[src/rtl/fastserial_pkg.sv]
// Shared constants, FSM encodings and the debug view for the fast serial device.
package fastserial_pkg;

  localparam int FS_DATA_BITS  = 8;
  localparam int FS_FRAME_BITS = 10;

  typedef enum logic [1:0] {
    R_IDLE = 2'd0,
    R_DATA = 2'd1,
    R_SRC  = 2'd2
  } rx_state_e;

  typedef enum logic [2:0] {
    T_IDLE  = 3'd0,
    T_START = 3'd1,
    T_DATA  = 3'd2,
    T_SRC   = 3'd3,
    T_STOP  = 3'd4
  } tx_state_e;

  typedef struct packed {
    rx_state_e  rx_state;
    tx_state_e  tx_state;
    logic [2:0] rx_bit;
    logic [2:0] tx_bit;
    logic       fsclk_sync;
    logic       fsdi_sync;
    logic       fsdi_rise;
    logic       fsdi_fall;
  } fs_debug_t;

endpackage

[src/rtl/fs_edge_sync.sv]
// Multi-flop synchronizer for one asynchronous input, with 1-cycle rise/fall strobes
// derived from the synchronized level.
module fs_edge_sync #(
  parameter int   STAGES    = 2,
  parameter logic RESET_VAL = 1'b1
) (
  input  logic clk,
  input  logic reset,
  input  logic d,
  output logic level,
  output logic rise,
  output logic fall
);

  logic [STAGES-1:0] sync_q, sync_d;
  logic              prev_q, prev_d;

  always_comb begin
    sync_d = {sync_q[STAGES-2:0], d};
    prev_d = sync_q[STAGES-1];
  end

  always_ff @(posedge clk) begin
    if (reset) begin
      sync_q <= {STAGES{RESET_VAL}};
      prev_q <= RESET_VAL;
    end else begin
      sync_q <= sync_d;
      prev_q <= prev_d;
    end
  end

  assign level = sync_q[STAGES-1];
  assign rise  = level & ~prev_q;
  assign fall  = ~level & prev_q;

endmodule

[src/rtl/fastserial_device.sv]
// Device end of the fast serial link: RX frame decoder with CTS flow control and an
// independent TX frame generator, both paced by edges of the host FSCLK.
module fastserial_device
  import fastserial_pkg::*;
#(
  parameter logic SRC_BIT     = 1'b0,
  parameter int   CTS_HOLD    = 4,
  parameter int   SYNC_STAGES = 2
) (
  input  logic       i_clk,
  input  logic       i_reset,
  input  logic       i_fsclk,
  input  logic       i_fsdi,
  output logic       o_fsdo,
  output logic       o_fscts,
  output logic [7:0] o_rx_data,
  output logic       o_rx_src,
  output logic       o_rx_valid,
  input  logic       i_rx_ready,
  output logic       o_rx_overrun,
  input  logic [7:0] i_tx_data,
  input  logic       i_tx_valid,
  output logic       o_tx_ready,
  output fs_debug_t  o_dbg
);

  // Valid/ready: a byte moves on any cycle where valid & ready are both high at the
  // clock edge; the source holds data and valid stable until that edge.
  logic fsclk_level, fsclk_rise, fsclk_fall;
  logic fsdi_level, fsdi_rise, fsdi_fall;

  fs_edge_sync #(.STAGES(SYNC_STAGES), .RESET_VAL(1'b1)) u_fsclk_sync (
    .clk(i_clk), .reset(i_reset), .d(i_fsclk),
    .level(fsclk_level), .rise(fsclk_rise), .fall(fsclk_fall)
  );

  fs_edge_sync #(.STAGES(SYNC_STAGES), .RESET_VAL(1'b1)) u_fsdi_sync (
    .clk(i_clk), .reset(i_reset), .d(i_fsdi),
    .level(fsdi_level), .rise(fsdi_rise), .fall(fsdi_fall)
  );

  rx_state_e  rx_state_q, rx_state_d;
  logic [2:0] rx_bit_q, rx_bit_d;
  logic [7:0] rx_shift_q, rx_shift_d;
  logic       rx_accept_q, rx_accept_d;
  logic [7:0] rx_data_q, rx_data_d;
  logic       rx_src_q, rx_src_d;
  logic       rx_valid_q, rx_valid_d;
  logic       rx_overrun_q, rx_overrun_d;
  logic       fscts_q, fscts_d;
  logic [7:0] cts_cnt_q, cts_cnt_d;
  logic       rx_hs;

  tx_state_e  tx_state_q, tx_state_d;
  logic [2:0] tx_bit_q, tx_bit_d;
  logic [7:0] tx_shift_q, tx_shift_d;
  logic       fsdo_q, fsdo_d;

  assign rx_hs = rx_valid_q & i_rx_ready;

  always_comb begin
    rx_state_d   = rx_state_q;
    rx_bit_d     = rx_bit_q;
    rx_shift_d   = rx_shift_q;
    rx_accept_d  = rx_accept_q;
    rx_data_d    = rx_data_q;
    rx_src_d     = rx_src_q;
    rx_valid_d   = rx_valid_q;
    rx_overrun_d = 1'b0;
    fscts_d      = fscts_q;
    cts_cnt_d    = cts_cnt_q;

    // CTS stays low while the byte is held, then for CTS_HOLD cycles after it is taken.
    if (rx_hs) begin
      rx_valid_d = 1'b0;
      cts_cnt_d  = 8'(CTS_HOLD);
    end else if (cts_cnt_q != 8'd0) begin
      cts_cnt_d = cts_cnt_q - 8'd1;
      if (cts_cnt_q == 8'd1) fscts_d = 1'b1;
    end

    case (rx_state_q)
      R_IDLE: begin
        if (fsclk_rise && !fsdi_level) begin
          rx_state_d  = R_DATA;
          rx_bit_d    = 3'd0;
          rx_accept_d = fscts_q;
          if (fscts_q) fscts_d = 1'b0;
        end
      end
      R_DATA: begin
        if (fsclk_rise) begin
          rx_shift_d = {fsdi_level, rx_shift_q[7:1]};
          rx_bit_d   = rx_bit_q + 3'd1;
          if (rx_bit_q == 3'd7) rx_state_d = R_SRC;
        end
      end
      R_SRC: begin
        if (fsclk_rise) begin
          rx_state_d = R_IDLE;
          if (rx_accept_q) begin
            rx_data_d  = rx_shift_q;
            rx_src_d   = fsdi_level;
            rx_valid_d = 1'b1;
          end else begin
            rx_overrun_d = 1'b1;
          end
        end
      end
      default: rx_state_d = R_IDLE;
    endcase
  end

  always_comb begin
    tx_state_d = tx_state_q;
    tx_bit_d   = tx_bit_q;
    tx_shift_d = tx_shift_q;
    fsdo_d     = fsdo_q;

    case (tx_state_q)
      T_IDLE: begin
        if (i_tx_valid) begin
          tx_shift_d = i_tx_data;
          tx_state_d = T_START;
        end
      end
      T_START: begin
        if (fsclk_fall) begin
          fsdo_d     = 1'b0;
          tx_bit_d   = 3'd0;
          tx_state_d = T_DATA;
        end
      end
      T_DATA: begin
        if (fsclk_fall) begin
          fsdo_d     = tx_shift_q[0];
          tx_shift_d = {1'b0, tx_shift_q[7:1]};
          tx_bit_d   = tx_bit_q + 3'd1;
          if (tx_bit_q == 3'd7) tx_state_d = T_SRC;
        end
      end
      T_SRC: begin
        if (fsclk_fall) begin
          fsdo_d     = SRC_BIT;
          tx_bit_d   = 3'd0;
          tx_state_d = T_STOP;
        end
      end
      T_STOP: begin
        // First fall opens the stop slot; the next fall closes it and frees the link.
        if (fsclk_fall) begin
          if (tx_bit_q == 3'd0) begin
            fsdo_d   = 1'b1;
            tx_bit_d = 3'd1;
          end else begin
            tx_state_d = T_IDLE;
          end
        end
      end
      default: tx_state_d = T_IDLE;
    endcase
  end

  always_ff @(posedge i_clk) begin
    if (i_reset) begin
      rx_state_q   <= R_IDLE;
      rx_bit_q     <= 3'd0;
      rx_shift_q   <= 8'd0;
      rx_accept_q  <= 1'b0;
      rx_data_q    <= 8'd0;
      rx_src_q     <= 1'b0;
      rx_valid_q   <= 1'b0;
      rx_overrun_q <= 1'b0;
      fscts_q      <= 1'b1;
      cts_cnt_q    <= 8'd0;
      tx_state_q   <= T_IDLE;
      tx_bit_q     <= 3'd0;
      tx_shift_q   <= 8'd0;
      fsdo_q       <= 1'b1;
    end else begin
      rx_state_q   <= rx_state_d;
      rx_bit_q     <= rx_bit_d;
      rx_shift_q   <= rx_shift_d;
      rx_accept_q  <= rx_accept_d;
      rx_data_q    <= rx_data_d;
      rx_src_q     <= rx_src_d;
      rx_valid_q   <= rx_valid_d;
      rx_overrun_q <= rx_overrun_d;
      fscts_q      <= fscts_d;
      cts_cnt_q    <= cts_cnt_d;
      tx_state_q   <= tx_state_d;
      tx_bit_q     <= tx_bit_d;
      tx_shift_q   <= tx_shift_d;
      fsdo_q       <= fsdo_d;
    end
  end

  assign o_fsdo       = fsdo_q;
  assign o_fscts      = fscts_q;
  assign o_rx_data    = rx_data_q;
  assign o_rx_src     = rx_src_q;
  assign o_rx_valid   = rx_valid_q;
  assign o_rx_overrun = rx_overrun_q;
  assign o_tx_ready   = (tx_state_q == T_IDLE);

  always_comb begin
    o_dbg.rx_state   = rx_state_q;
    o_dbg.tx_state   = tx_state_q;
    o_dbg.rx_bit     = rx_bit_q;
    o_dbg.tx_bit     = tx_bit_q;
    o_dbg.fsclk_sync = fsclk_level;
    o_dbg.fsdi_sync  = fsdi_level;
    o_dbg.fsdi_rise  = fsdi_rise;
    o_dbg.fsdi_fall  = fsdi_fall;
  end

endmodule

[config.mk]
export PLATFORM = ihp-sg13g2
export DESIGN_NAME = fastserial_device
export DESIGN_NICKNAME = d
export VERILOG_FILES = /design/src/rtl/fastserial_pkg.sv /design/src/rtl/fs_edge_sync.sv /design/src/rtl/fastserial_device.sv
export SDC_FILE = /design/constraint.sdc
export NUM_CORES = 1
export LEC_CHECK = 0
export BUFFER_PORTS_ARGS = -buffer_cell sg13g2_buf_2
export CAP_MARGIN = 20
export CORE_UTILIZATION = 55
export DETAILED_ROUTE_END_ITERATION = 16
export PLACE_DENSITY = 0.76
export REMOVE_ABC_BUFFERS = 1
export SYNTH_ARGS = -nofsm -noshare
export SYNTH_HDL_FRONTEND = slang
export SYNTH_HIERARCHICAL = 1
export SYNTH_SLANG_ARGS = --single-unit
[constraint.sdc]
create_clock -name i_clk -period 1.4 [get_ports i_clk]
set_input_delay 0.07 -clock i_clk [delete_from_list [all_inputs] [get_ports i_clk]]
set_output_delay 0.07 -clock i_clk [all_outputs]
set_load 0.02 [all_outputs]
==> results of run 1 <==
final cells by class:
cell class	instances	share of cell area (%)
multi-input cells	224	34.2
clock buffers	9	2.23
flip-flops and latches	55	46.0
repair buffers	68	10.2
clock inverters	1	0.0929
inverters	5	0.464
tie cells	55	6.81
per-stage QoR:
| stage | total power [uW] | hold slack (ps) | area, um2 |
|---|---|---|---|
| after floorplan | 2250 | 123 | 5130 |
| after global placement | 2310 | 241 | 5680 |
| after detailed placement | 2310 | 242 | 5680 |
| after CTS | 2850 | 0.168 | 5840 |
| after global routing | 2930 | 56.6 | 5860 |
| final | 2830 | 70.7 | 5860 |
logic make-up after synthesis:
kind of cell	after synthesis	share of synthesized area, %
DFF	55	54.6
xor gates and xnor gates	1	0.294
other	3	0.441
AOI/OAI and AO/OA	59	11.5
buffers and inverters	24	4.37
and+or+nand+nor	164	28.8
layout by cell type, fill, tap and decap left out:
cell type,n
dfrbpq_1,55
tiehi,55
nand2_1,50
buf_2,43
nor2_1,38
a21oi_1,37
buf_1,22
nor2b_1,15
nor3_1,12
a22oi_1,10
o21ai_1,9
buf_4,9
or2_1,8
nand2b_1,8
nand3_1,8
inv_1,6
nand4_1,6
nor4_1,3
dlygate4sd3_1,3
nor4_2,2
and2_1,2
and3_1,2
nand3b_1,2
or4_1,2
xnor2_1,1
and4_1,1
a221oi_1,1
a21oi_2,1
or3_1,1
nand2b_2,1
a21o_1,1
nor2_2,1
nor3_2,1
nor2b_2,1
worst max-delay path by stage:
| stage | from | to | cells after the start |
|---|---|---|---|
| 6_report | u_fsclk_sync/sync_q[1] | rx_shift_q[6] | 6 |
| 5_1_grt | u_fsclk_sync/sync_q[1] | rx_shift_q[4] | 6 |
| 4_1_cts | u_fsclk_sync/sync_q[1] | rx_shift_q[6] | 6 |
| 3_5_place_dp | u_fsclk_sync/sync_q[1] | rx_shift_q[6] | 6 |
| 3_3_place_gp | u_fsclk_sync/prev_q | tx_shift_q[6] | 6 |
| 2_1_floorplan | u_fsclk_sync/sync_q[1] | tx_bit_q[1] | 4 |
synthesized netlist by cell type:
cell / n / share of area (%)
nor4_2: 2 / 0.88
buf_4: 4 / 1.2
or4_1: 2 / 0.59
nand2b_1: 8 / 1.5
nor2b_1: 15 / 2.8
a21o_1: 1 / 0.26
inv_1: 5 / 0.55
or2_1: 8 / 1.5
and2_1: 2 / 0.37
nand2b_2: 1 / 0.29
a221oi_1: 1 / 0.29
o21ai_1: 9 / 1.7
xnor2_1: 1 / 0.29
nand3_1: 8 / 1.5
or3_1: 1 / 0.26
a21oi_1: 37 / 6.8
buf_1: 11 / 1.6
buf_8: 1 / 0.48
nor3_2: 1 / 0.33
nand2_1: 50 / 7.4
buf_2: 3 / 0.55
nand4_1: 6 / 1.3
nor2_1: 38 / 5.6
tiehi: 3 / 0.44
dfrbpq_1: 55 / 55
and4_1: 1 / 0.29
and3_1: 2 / 0.51
a21oi_2: 1 / 0.29
nor2b_2: 1 / 0.26
nand3b_1: 2 / 0.51
nor4_1: 3 / 0.66
nor2_2: 1 / 0.22
a22oi_1: 10 / 2.2
nor3_1: 12 / 2.2
layer usage:
layer	global-route usage [%]	share of wire (%)	routed length (um)	vias to the layer above
Metal5	0	0	0	-
Metal4	0	1.7	134	0
Metal3	10.7	44	3450	34
Metal2	17.0	55	4300	955
Metal1	-	-	-	1249
worst max-delay path: stages, from the launching register on:
cell	delay, ps
dfrbpq_1	210
nor2b_1	260
nand2b_2	140
nor2_2	80
buf_1	170
nand2_1	80
a21oi_1	80
state kept, by name, summed over array words and instances (netlist names), 3 cells and up:
signal / flops
tx_shift_q: 8
cts_cnt_q: 8
tx_state_q: 3
tx_bit_q: 3
rx_bit_q: 3
o_rx_data: 8
rx_shift_q: 8
power by group through the flow:
stage / sequential [uW] / clock [uW] / combinational (uW)
4_1_cts: 2140 / 569 / 141
3_3_place_gp: 2170 / 0 / 136
3_5_place_dp: 2170 / 0 / 138
2_1_floorplan: 2170 / 0 / 72.3
6_report: 2140 / 542 / 145
5_1_grt: 2140 / 628 / 164
timing repair:
action,in CTS,in global routing
hold buffers,2,1
setup buffers,0,0
hold endpoints to repair,2,2
==> metrics.txt, run 1 <==
status finished, final reports clean; setup TNS 0 ps; initial antenna violation count 0; largest fanout on the critical path 8; remaining global-route overflow 0; GRT Total Usage 6.71%; drc violations 0; combinational power share 5.1%; CP arrival 1240 ps; Reg2Reg Depth 6; Psw 407 uW; Pwr Density 483 nW/um2; Ys Warns 5; sw frac 14.4%; worst min path class input port to flip-flop; Seq pwr share 75.7%; # setup viols final 0; footprint of the multi-input gates 2000 um2; H-tree depth 3; final wirelength 7890 um; row count 24; vias in the first global route 2,314; dpl cells 404; Via Count 2,238; Worst Path Required 1500 ps; clock network power share 19.2%; max cap viols 0; r2r endpoint rx_shift_q[6]; CP endpoint kind flip-flop; final worst path period need 1130 ps; Register Area 2690 um2; hold_sp i_rx_ready; ANT cells 0; CTS resizes 0; FF-to-FF setup slack 270 ps; Post-Layout Cell Count 417; Syn-to-layout area delta 18.7%; Mapped Avg Cell Area 16.1 um2; Clk Latency, worst-skew pair 230 ps; fin util 68.7%; worst-case vdd ir drop 3.76 mV; I/O Pins 43; die outline width 130 um; Die Y 130 um; HPWL after DPL 6160 um; Final Hold Vio Count 0; port bufs 42; final max-slew violation count 0; LEAKAGE 0.188 uW; worst slack, placed 261 ps; Final #Nets 432; RePlAce Congestion 0.504; CTS root buf buf_4; Critical R2R Launch u_fsclk_sync/sync_q[1]; Cell Area, Synth 4940 um2; Pint 2420 uW; TAP cells 0; Starting DRT DRC Count 131; CTS tree built; Max Clock Skew 2.96 ps; first-pass GRT wire length 13,200 um; CTS Sinks 55; Detail Route Antenna Nets 0; starting density of the core 57.8%; 1st-pass router iterations 4; Hold Path Depth 3; Num CTS Buffers 9; Seq/Total Area, Yosys 54.6%; RSZ-0062 raised after global routing false; pin count of the biggest net entering global routing 9; Synth Register Bits 55; Tcrit/Tclk final 81.0%; Worst slew margin 89.9%; Cells after Synth 306; fraction of layout cells with a size suffix above 1 14.1%; Worst-Margin Slew 253 ps; clock buffer depth 2; Startpoint Class flip-flop; fmax 0.881 GHz; final setup margin 265 ps; library cells used by synthesis 34; pins over their fanout limit 0; fill cell count 450; vias per cell 5.37; CP Class flip-flop to flip-flop; clk slew on worst S/H paths 50 ps; Hold Path End o_rx_valid; Avg WL per Cell 18.9 um; Core ar. 8530 um2; Die ar. 16,800 um2
Power figures use the tool's default switching activity.
==> run 2, diff against run 1 <==
Settings changed: CORE_UTILIZATION 55 to 51, PLACE_DENSITY 0.76 to 0.74.
Clock period 1.4 ns to 1 ns, I/O delays scaled along.
==> run 2 against run 1 <==
Setup slack lost 210 ps. Clock power up 46%. Via count is 3.3% higher. Critical path depth is the same. Die area grew 5.7%. Core utilization decreased by 2.5 points. Clock-buffer cell count unchanged. Combinational power rose by 52%. Register-to-register slack got worse by 210 ps. Non-clock buffer count rose by 17. Cell count increased by 4.1%. Clock skew rose by 2.1 ps. Critical path type unchanged. Largest power group unchanged. Highest routed layer unchanged.
==> metrics.txt, run 2 (synthesized netlist as in run 1, its figures left out) <==
H-tree depth 3; die outline width 133 um; Final Hold Vio Count 0; Pwr Density 655 nW/um2; CTS root buf buf_4; Worst slew margin 91.9%; 1st-pass router iterations 4; Num CTS Buffers 9; setup TNS 0 ps; RSZ-0062 raised after global routing true; fin util 66.2%; Detail Route Antenna Nets 0; Worst-Margin Slew 202 ps; drc violations 0; # setup viols final 0; CP endpoint kind flip-flop; Clk Latency, worst-skew pair 230 ps; Avg WL per Cell 19.2 um; worst min path class input port to flip-flop; max cap viols 0; Starting DRT DRC Count 148; pins over their fanout limit 0; Startpoint Class flip-flop; port bufs 42; starting density of the core 53.4%; first-pass GRT wire length 13,500 um; fmax 1.06 GHz; fill cell count 483; worst-case vdd ir drop 6.50 mV; initial antenna violation count 0; ANT cells 0; RePlAce Congestion 0.513; final worst path period need 945 ps; vias in the first global route 2,324; HPWL after DPL 6280 um; vias per cell 5.33; TAP cells 0; Final #Nets 449; row count 25; CP Class flip-flop to flip-flop; Max Clock Skew 5.10 ps; LEAKAGE 0.223 uW; CTS tree built; status finished, final reports clean; most frequent cells in the layout tiehi (55), dfrbpq_1 (49), buf_2 (47); I/O Pins 43; Via Count 2,312; CP arrival 1050 ps; Reg2Reg Depth 6; Die ar. 17,800 um2; footprint of the multi-input gates 2050 um2; Register Area 2710 um2; clock buffer depth 2; Hold Path End o_rx_valid; hold_sp i_rx_ready; final max-slew violation count 0; FF-to-FF setup slack 60 ps; Syn-to-layout area delta 24.1%; Tcrit/Tclk final 94.5%; pin count of the biggest net entering global routing 9; remaining global-route overflow 0; Die Y 133 um; most common cell after layout, fill and taps aside tiehi; Hold Path Depth 3; clk slew on worst S/H paths 50 ps; largest fanout on the critical path 8; Worst Path Required 1100 ps; fraction of layout cells with a size suffix above 1 19.8%; final wirelength 8340 um; Critical R2R Launch u_fsclk_sync/sync_q[1]; r2r endpoint o_rx_data[5]; CTS Sinks 55; Core ar. 9250 um2; GRT Total Usage 6.59%
[run 2: cell count changes in the layout (fill, tap and decap cells not counted), sizes merged]
cell | previous run | this run
buf | 74 | 91
[run 2: power breakdown]
part	internal (uW)	total, uW	switching [uW]
logic	89.7	221	131
registers	2980	3000	20.2
clock network	335	789	454
total	3410	4010	605
[run 2: timing repair]
action | in CTS | in global routing
endpoints found under the setup margin | 20 | 31
setup buffers | 0 | 11
hold buffers | 2 | 1
gates resized for setup | 6 | 16
cloned | 0 | 0
pin swaps | 0 | 5
hold endpoints to repair | 2 | 1
[run 2: area by class of cell]
class	count	area share, %
Clock buffer	9	2.13
Sequential cell	55	44.2
Timing Repair Buffer	85	13.2
Clock inverter	1	0.0889
Tie cell	55	6.52
Inverter	5	0.444
Multi-Input combinational cell	224	33.4
[run 2: worst max-delay path by stage]
stage / startpoint / slack (ps) / end
6_report: u_fsclk_sync/sync_q[1] / 60 / o_rx_data[5]
5_1_grt: u_fsclk_sync/prev_q / -20 / tx_state_q[0]
4_1_cts: u_fsclk_sync/sync_q[1] / 8 / o_rx_data[5]
3_5_place_dp: u_fsclk_sync/prev_q / -80 / o_fsdo
3_3_place_gp: u_fsclk_sync/prev_q / -10 / tx_bit_q[1]
2_1_floorplan: u_fsclk_sync/sync_q[1] / -160 / tx_bit_q[1]
[run 2: through the flow]
stage               instance area, um2  hold slack, ps  setup slack (ps)  instances  power, uW
finish                            6130            52.2              55.0        434       4010
global route                      6130            36.8             -17.6        434       4140
CTS                               5980            1.86              7.83        422       4020
detailed placement                5790             222             -76.1        410       3240
global placement                  5790             221             -11.4        410       3230
floorplan                         5130             103              -155        339       3140
[run 2: worst max-delay path: stages, from the launching register on]
cell and delay, ps:
dfrbpq_2 210, nor2b_2 120, buf_8 90, and3_1 150, buf_8 100, nand2_1 70, a21oi_2 80
[run 2: metal layers]
metal | global-route usage, % | up-vias | wire (um)
Metal3 | 10.4 | 23 | 3610
Metal4 | 0 | 0 | 147
Metal1 | - | 1281 | -
Metal2 | 16.7 | 1008 | 4580
Metal5 | 0 | - | 0
==> run 3, diff against run 2 <==
Settings changed: CORE_UTILIZATION 51 to 52, CTS_BUF_LIST from default to sg13g2_buf_4 sg13g2_buf_8, PLACE_DENSITY 0.74 to 0.76.
==> run 3 against run 2 <==
Cell count up 0.92%. Via count rose by 1.5%. Clock-buffer cell count stayed put. Power barely moved. Sequential power hardly changed. First-iteration DRC count decreased by 18%. Cell area grew 1.8%. Largest cell class unchanged.
==> metrics.txt, run 3 (synthesized netlist as in run 1, its figures left out) <==
vias in the first global route 2,338; H-tree depth 3; crit-path cells nor2b_2 -> buf_8 -> nand2_1 -> a21oi_2 -> buf_1 -> nor2_1 -> nor3_1; Worst-Margin Slew 238 ps; Critical Path Sink tx_shift_q[4]; Detail Route Antenna Nets 0; most common cell after layout, fill and taps aside tiehi; Max Clock Skew 5.35 ps; Num CTS Buffers 9; worst hold margin 15.7 ps; largest fanout on the critical path 6; status finished, final reports clean; ANT cells 0; Die Y 132 um; LEAKAGE 0.211 uW; combinational power share 5.9%; initial antenna violation count 0; Psw 596 uW; final max-slew violation count 0; Final Hold Vio Count 0; CP arrival 1050 ps; max cap viols 0; Pwr Density 643 nW/um2; RSZ-0062 raised after global routing true; port bufs 42; die outline width 132 um; starting density of the core 53.9%; Startpoint Class flip-flop; RePlAce Congestion 0.474; most frequent cells in the layout tiehi (55), dfrbpq_1 (52), buf_2 (48); Worst Path Required 1100 ps; Via Count 2,347; clock network power share 19.4%; row count 25; Worst slew margin 90.5%; I/O Pins 43; Tcrit/Tclk final 95.6%; worst setup path startpoint u_fsclk_sync/prev_q; Core ar. 9160 um2; pin count of the biggest net entering global routing 9; clk slew on worst S/H paths 50 ps; GRT Total Usage 6.58%; CP endpoint kind flip-flop; TAP cells 0; final worst path period need 956 ps; Critical R2R Launch u_fsclk_sync/prev_q; Final #Nets 453; r2r endpoint tx_shift_q[4]; remaining global-route overflow 0; # setup viols final 0; pins over their fanout limit 0; vias per cell 5.36; CTS Sinks 55; Pint 3410 uW; fraction of layout cells with a size suffix above 1 21.9%; hold_sp i_reset; sw frac 14.9%; fmax 1.05 GHz; Clk Latency, worst-skew pair 230 ps; worst min path class input port to flip-flop; CTS root buf buf_4; CP Class flip-flop to flip-flop; FF-to-FF setup slack 40 ps; Starting DRT DRC Count 121; slowest cell delay on critical path 190 ps; Final Power 4010 uW; Syn-to-layout area delta 26.4%; HPWL after DPL 6190 um; Die ar. 17,500 um2; fill cell count 475; drc violations 0; first-pass GRT wire length 13,400 um; CTS tree built; clock buffer depth 2; Reg2Reg Depth 7; worst-case vdd ir drop 6.80 mV; Seq pwr share 74.7%; Avg WL per Cell 18.9 um; 1st-pass router iterations 4; Critical-path top delay cell dfrbpq_2; final wirelength 8270 um
-- run 3: through the flow --
stage | instances | TNS (ps) | setup WS (ps) | util [%] | instance area (um2)
finish | 438 | 0 | 44.1 | 68.1 | 6240
global route | 438 | -326 | -35.9 | 68.1 | 6240
CTS | 433 | -8.16 | -6.46 | 66.0 | 6050
detailed placement | 412 | -30.1 | -30.1 | 63.3 | 5800
global placement | 412 | 0 | 34.4 | 63.3 | 5800
floorplan | 339 | -2760 | -155 | - | 5130
-- run 3: layout make-up --
type                       instances  area, um2  area share [%]
tie                               55        399            6.40
inverter                           5       27.2           0.436
clock inverter                     1       5.44          0.0873
multi-input combinational        224       2100            33.6
timing repair buffer              89        880            14.1
clock buffer                       9        131            2.09
sequential                        55       2700            43.3
-- run 3: critical path: cells and delay by family, from the launching register on --
kind	cells	cell delay [ps]
and+or+nand+nor	4	300
AOI/OAI and AO/OA	1	130
DFF	1	190
buffers and inverters	2	200
-- run 3: routing by layer --
layer	up-vias	wire length (um)	track usage [%]
Metal5	-	0	0
Metal4	0	280	0.135
Metal3	52	3420	9.43
Metal2	1007	4570	17.9
Metal1	1288	-	-
-- run 3: how the worst min path moves through the flow --
stage                                   endpoint  cells after the start  slack [ps]
final                              tx_shift_q[0]                      2          20
after global routing               tx_shift_q[0]                      2           2
after CTS                          tx_shift_q[0]                      2          20
after detailed placement  u_fsclk_sync/sync_q[0]                      2         220
after global placement     u_fsdi_sync/sync_q[0]                      2         220
after floorplan                     cts_cnt_q[2]                      1         100
-- run 3: repair_timing --
action                                  4_1_cts  5_1_grt
pin swaps                                     1        9
endpoints found under the setup margin        6       34
hold buffers                                  2        0
hold endpoints to repair                      2        0
setup buffers                                 9        6
resized for setup                             5       28
-- run 3: power groups by stage --
| stage | registers (uW) | logic (uW) | clock network [uW] |
|---|---|---|---|
| 3_5_place_dp | 3040 | 205 | 0 |
| 5_1_grt | 2990 | 264 | 877 |
| 4_1_cts | 2990 | 215 | 804 |
| 6_report | 3000 | 237 | 777 |
| 2_1_floorplan | 3040 | 101 | 0 |
| 3_3_place_gp | 3040 | 201 | 0 |
